<file path="src/rtl/uart_stream_tx.sv">
// uart_stream_tx: FIFO-buffered UART transmitter that starts frames only while the Bluetooth link is up
module uart_stream_tx #(
    parameter int DATA_WIDTH = 8,
    parameter int FIFO_DEPTH = 16,
    parameter int STOP_BITS  = 1
) (
    input  logic                        clock,
    input  logic                        reset,
    input  logic                        wr_en,
    input  logic [DATA_WIDTH-1:0]       wr_data,
    input  logic [15:0]                 baud_div,
    input  logic [1:0]                  parity_mode,
    input  logic                        bt_state,
    input  logic                        send_break,
    output logic                        fpga_txd,
    output logic                        full,
    output logic                        empty,
    output logic [$clog2(FIFO_DEPTH):0] count,
    output logic                        overflow,
    output logic                        busy
);
    localparam int AW = $clog2(FIFO_DEPTH);
    localparam int BW = $clog2(DATA_WIDTH);
    typedef enum logic [2:0] {IDLE, START, DATA, PARITY, STOP, BREAK} state_t;
    state_t                state;
    logic [DATA_WIDTH-1:0] mem [FIFO_DEPTH];
    logic [AW-1:0]         wr_ptr, rd_ptr;
    logic [DATA_WIDTH-1:0] shreg;
    logic [15:0]           timer, div_l, div_eff;
    logic [BW-1:0]         bit_idx;
    logic                  par_en, par_bit, stop_cnt;
    logic                  push, pop, bit_end;
    assign full    = count == (AW+1)'(FIFO_DEPTH);
    assign empty   = count == '0;
    assign busy    = state != IDLE;
    assign push    = wr_en && !full;
    assign pop     = state == IDLE && !send_break && !empty && bt_state;
    assign div_eff = baud_div == 16'd0 ? 16'd1 : baud_div;
    assign bit_end = timer == 16'd0;
    always_ff @(posedge clock) begin
        if (reset) begin
            wr_ptr   <= '0;
            rd_ptr   <= '0;
            count    <= '0;
            overflow <= 1'b0;
        end else begin
            if (push) wr_ptr <= wr_ptr + AW'(1);
            if (pop) rd_ptr <= rd_ptr + AW'(1);
            if (push != pop) count <= push ? count + (AW+1)'(1) : count - (AW+1)'(1);
            if (wr_en && full) overflow <= 1'b1;
        end
    end
    always_ff @(posedge clock) begin
        if (push) mem[wr_ptr] <= wr_data;
    end
    // fpga_txd is updated together with each state change so the line is glitch-free
    always_ff @(posedge clock) begin
        if (reset) begin
            state    <= IDLE;
            fpga_txd <= 1'b1;
            timer    <= '0;
            shreg    <= '0;
            bit_idx  <= '0;
            div_l    <= '0;
            par_en   <= 1'b0;
            par_bit  <= 1'b0;
            stop_cnt <= 1'b0;
        end else begin
            case (state)
                IDLE: begin
                    if (send_break) begin
                        state    <= BREAK;
                        fpga_txd <= 1'b0;
                    end else if (pop) begin
                        state    <= START;
                        fpga_txd <= 1'b0;
                        timer    <= div_eff - 16'd1;
                        div_l    <= div_eff;
                        shreg    <= mem[rd_ptr];
                        par_en   <= ^parity_mode;
                        par_bit  <= (^mem[rd_ptr]) ^ parity_mode[1];
                    end
                end
                START: begin
                    if (bit_end) begin
                        state    <= DATA;
                        fpga_txd <= shreg[0];
                        shreg    <= shreg >> 1;
                        bit_idx  <= '0;
                        timer    <= div_l - 16'd1;
                    end else timer <= timer - 16'd1;
                end
                DATA: begin
                    if (bit_end) begin
                        timer <= div_l - 16'd1;
                        if (bit_idx == BW'(DATA_WIDTH-1)) begin
                            state    <= par_en ? PARITY : STOP;
                            fpga_txd <= par_en ? par_bit : 1'b1;
                            stop_cnt <= 1'b0;
                        end else begin
                            fpga_txd <= shreg[0];
                            shreg    <= shreg >> 1;
                            bit_idx  <= bit_idx + BW'(1);
                        end
                    end else timer <= timer - 16'd1;
                end
                PARITY: begin
                    if (bit_end) begin
                        state    <= STOP;
                        fpga_txd <= 1'b1;
                        stop_cnt <= 1'b0;
                        timer    <= div_l - 16'd1;
                    end else timer <= timer - 16'd1;
                end
                STOP: begin
                    if (bit_end) begin
                        if (stop_cnt == 1'(STOP_BITS-1)) state <= IDLE;
                        else begin
                            stop_cnt <= 1'b1;
                            timer    <= div_l - 16'd1;
                        end
                    end else timer <= timer - 16'd1;
                end
                BREAK: begin
                    if (!send_break) begin
                        state    <= IDLE;
                        fpga_txd <= 1'b1;
                    end
                end
                default: begin
                    state    <= IDLE;
                    fpga_txd <= 1'b1;
                end
            endcase
        end
    end
endmodule

</file>
<file path="config.mk">
export PLATFORM = asap7
export DESIGN_NAME = uart_stream_tx
export DESIGN_NICKNAME = d
export VERILOG_FILES = /design/src/rtl/uart_stream_tx.sv
export SDC_FILE = /design/constraint.sdc
export NUM_CORES = 1
export LEC_CHECK = 0
export ABC_AREA = 1
export ABC_CLOCK_PERIOD_IN_PS = 440
export BUFFER_PORTS_ARGS = -buffer_cell BUFx2_ASAP7_75t_R
export CORE_MARGIN = 1
export CORE_UTILIZATION = 50
export CORNER = TC
export DETAILED_ROUTE_END_ITERATION = 8
export PLACE_DENSITY = 0.78
export SYNTH_ARGS = -nofsm -noshare
export SYNTH_HDL_FRONTEND = slang
export SYNTH_SLANG_ARGS = --single-unit
export TNS_END_PERCENT = 100
</file>
<file path="constraint.sdc">
# times in ps, capacitances in fF
create_clock -name clock -period 440 [get_ports clock]
set_input_delay 22 -clock clock [delete_from_list [all_inputs] [get_ports clock]]
set_output_delay 22 -clock clock [all_outputs]
set_load 1 [all_outputs]
</file>
==> run_results.csv <==
group,metric,value,unit
outcome,status,"complete, no violations",
cells_and_area,fin_cells,1453,
sta,relSlewSlack,0.488,
synth,yosys_most_used_dff,"DFFHQNx1",
sta,fmax,2.57,GHz
global_route,grt_overflow,0,
clock_network,cts_setup_buffers,0,
cells_and_area,layout.nets,1344,
die,dieArea,384,um2
global_route,grt_util_all_layers,0.0982,
route,drt_iter0_markers,173,
synth,synthSimpleGateAreaFrac,0.251,
sta,setup_violations,0,
route,final_antenna_net_count,0,
sta,final.setup.tns,0,ps
clock_network,clk_latency,90,ps
worst_setup_path,crit_chain,"INVx3 > AOI21x1 > AOI21x1 > AOI21x1 > OAI21x1 > OAI21x1 > XOR2x2 > INVx1 > OAI21x1 > NAND2x1 > AOI21x1 > AOI21x1",
route,routed_via_density,7.43,
synth,yosysWarnings,1,
die,io_pins,41,
synth,yosysMostFrequentCell,"NAND2x1",
die,fp-row-count,64,
synth,synth_seq_cells,195,
power,p_leak,0.150,uW
worst_setup_path,cp_max_fo,51,
place,place.gp.congestion,0.575,
synth,yosysSeqAreaShare,0.367,
clock_network,numCtsBuffers,17,
power,finalPower,2200,uW
synth,synth_xor_area_frac,0.0145,
sta,fin_skew,9.19,ps
synth,ys_types,36,
synth,synth_cells,1253,
cells_and_area,num_antenna_cells,0,
place,port_buffers,40,
cells_and_area,nFillCells,1459,
worst_setup_path,path_common_cell,"AOI21x1",
clock_network,htreeDepth,4,
route,dr_total_vias,10800,
synth,syn-num-nets,1284,
sta,drv_slew,0,
worst_setup_path,cp_data_required_time,513,ps
cells_and_area,layout-drive-gt1-share,0.299,
place,dpl.cell_count,1364,
die,core,303,um2
worst_setup_path,endpoint_kind,"register",
synth,async_reset_ff_frac,0,
clock_network,root_buffer,"BUFx4",
sta,tightest_slew,164,ps
worst_setup_path,path_class,"register to register",
clock_network,hold_buffers,53,
synth,synthAdderAreaFrac,0,
clock_network,clock_sinks,195,
die,die_x,19.6,um
global_route,grt_max_degree,57,
power,ir_drop,4.45,mV
synth,yosysTopAreaCell,"DFFHQNx1",
place,dpl.hpwl,2.02,mm
worst_setup_path,slowest_stage,"DFFHQNx2",
global_route,first_global_vias,9714,
route,drt_pass1_iterations,4,
clock_network,cts_tree,"done",
run,cap_violations,0,
die,die_y,19.6,um
clock_network,ctsResizeCount,0,
power,powerDensity,13100,nW/um2
hold_path,worstHoldPathType,"input port to register",
clock_network,path_clk_slew,21,ps
global_route,grt_first_pass_wirelength,4.87,mm
die,initial_core_util,0.510,
synth,synth_area_leaders,"DFFHQNx1, NAND2x1, OA21x2",
synth,synth.avg_cell_area,0.124,um2
sta,finalCritPeriodShare,0.885,
synth,syn_area,155,um2
sta,hold_viol,0,
route,routed_wirelength,3.10,mm
synth,synth_top_area_share,0.367,
worst_setup_path,max_stage_delay,71,ps
route,drc,0,
route,wl_per_cell,2.13,um
sta,fin_crit,389,ps
synth,synth.cells.most_frequent,"NAND2x1, DFFHQNx1, OA21x2",
clock_network,cts_buffer_depth,2,
synth,synth_comb_area_leader,"compound AO/OA/AOI/OAI gates",
sta,grt_setup_unrepaired,"no",
cells_and_area,area_growth,8.18,%
worst_setup_path,arrival,463,ps
synth,synth_compound_area_frac,0.291,
worst_setup_path,worstSetupStartpointType,"register",
## cell usage in the layout (no fill, tap or decap), types with 14 or more instances in the layout
cell,Yosys,final
NOR2x1,58,58
NOR3x1,16,16
AND3x1,48,48
AOI21x1,96,96
INVx1,123,123
AND2x2,38,38
DFFHQNx1,195,193
BUFx10,0,17
NAND2x1,206,206
BUFx2,53,98
OA21x2,164,164
OAI21x1,33,33
BUFx3,14,14
AO21x1,118,118
## final cells by class
type                       instances  area (um2)  share of cell area
tap                              128        3.73              0.0223
clock inverter                    10        1.88              0.0112
timing repair buffer             113        8.51              0.0508
multi-input combinational        854        86.3               0.515
clock buffer                      21        4.24              0.0253
inverter                         132        5.96              0.0356
sequential                       195        56.9               0.340
## sequential cells by signal, indices dropped and copies added, names as in the netlist, named ones only
| name | flops |
|---|---|
| mem | 128 |
| div_l | 16 |
| timer | 16 |
| shreg | 8 |
| count | 5 |
| rd_ptr | 4 |
| wr_ptr | 4 |
| bit_idx | 3 |
| state | 3 |
| fpga_txd | 1 |
| overflow | 1 |
| par_bit | 1 |
| par_en | 1 |
## metal layers
metal	vias to the layer above	GRT usage	routed length [um]
M5	2	0.0218	70
M7	-	0	0
M6	0	0	1
M3	552	0.205	1550
M2	5931	0.227	1200
M4	67	0.0218	272
M1	4243	-	-
## cell families after synthesis
| group | Yosys count |
|---|---|
| simple gates | 411 |
| flops | 195 |
| compound gates | 429 |
| buf+inv | 204 |
| xor+xnor | 14 |
## final timing paths
| kind | from | endpoint | slack [ps] | cells past startpoint |
|---|---|---|---|---|
| worst max-delay path | register | par_bit$_SDFFE_PP0P_ | 51 | 12 |
| worst min-delay path | wr_data[0] | mem[5][0]$_DFFE_PP_ | 3 | 3 |
| worst max register to register | register | par_bit$_SDFFE_PP0P_ | 51 | 12 |
| worst min register to register | div_l[0]$_SDFFE_PP0P_ | div_l[0]$_SDFFE_PP0P_ | 52 | 1 |
## metrics by stage
| step | util | hold slack (ps) | setup slack, ps | cell area [um2] |
|---|---|---|---|---|
| 2_1_floorplan | - | 32.8 | 104 | 155 |
| 3_3_place_gp | 0.518 | 52.1 | 62.9 | 157 |
| 3_5_place_dp | 0.518 | 53.0 | 58.4 | 157 |
| 4_1_cts | 0.551 | 0.231 | 56.6 | 167 |
| 5_1_grt | 0.552 | 0.696 | 38.6 | 167 |
| 6_report | 0.552 | 2.70 | 50.6 | 167 |
## power by group
group | switching, uW | internal, uW
Sequential | 76.3 | 704
Clock | 218 | 217
Combinational | 562 | 423
## critical path: cells and delay by family (launching register included)
| family | cells | cell delay [ps] |
|---|---|---|
| simple gates | 1 | 18 |
| buf+inv | 2 | 85 |
| compound gates | 8 | 147 |
| flops | 1 | 71 |
| xor+xnor | 1 | 36 |
No activity file was read; power rests on OpenSTA's default activity.
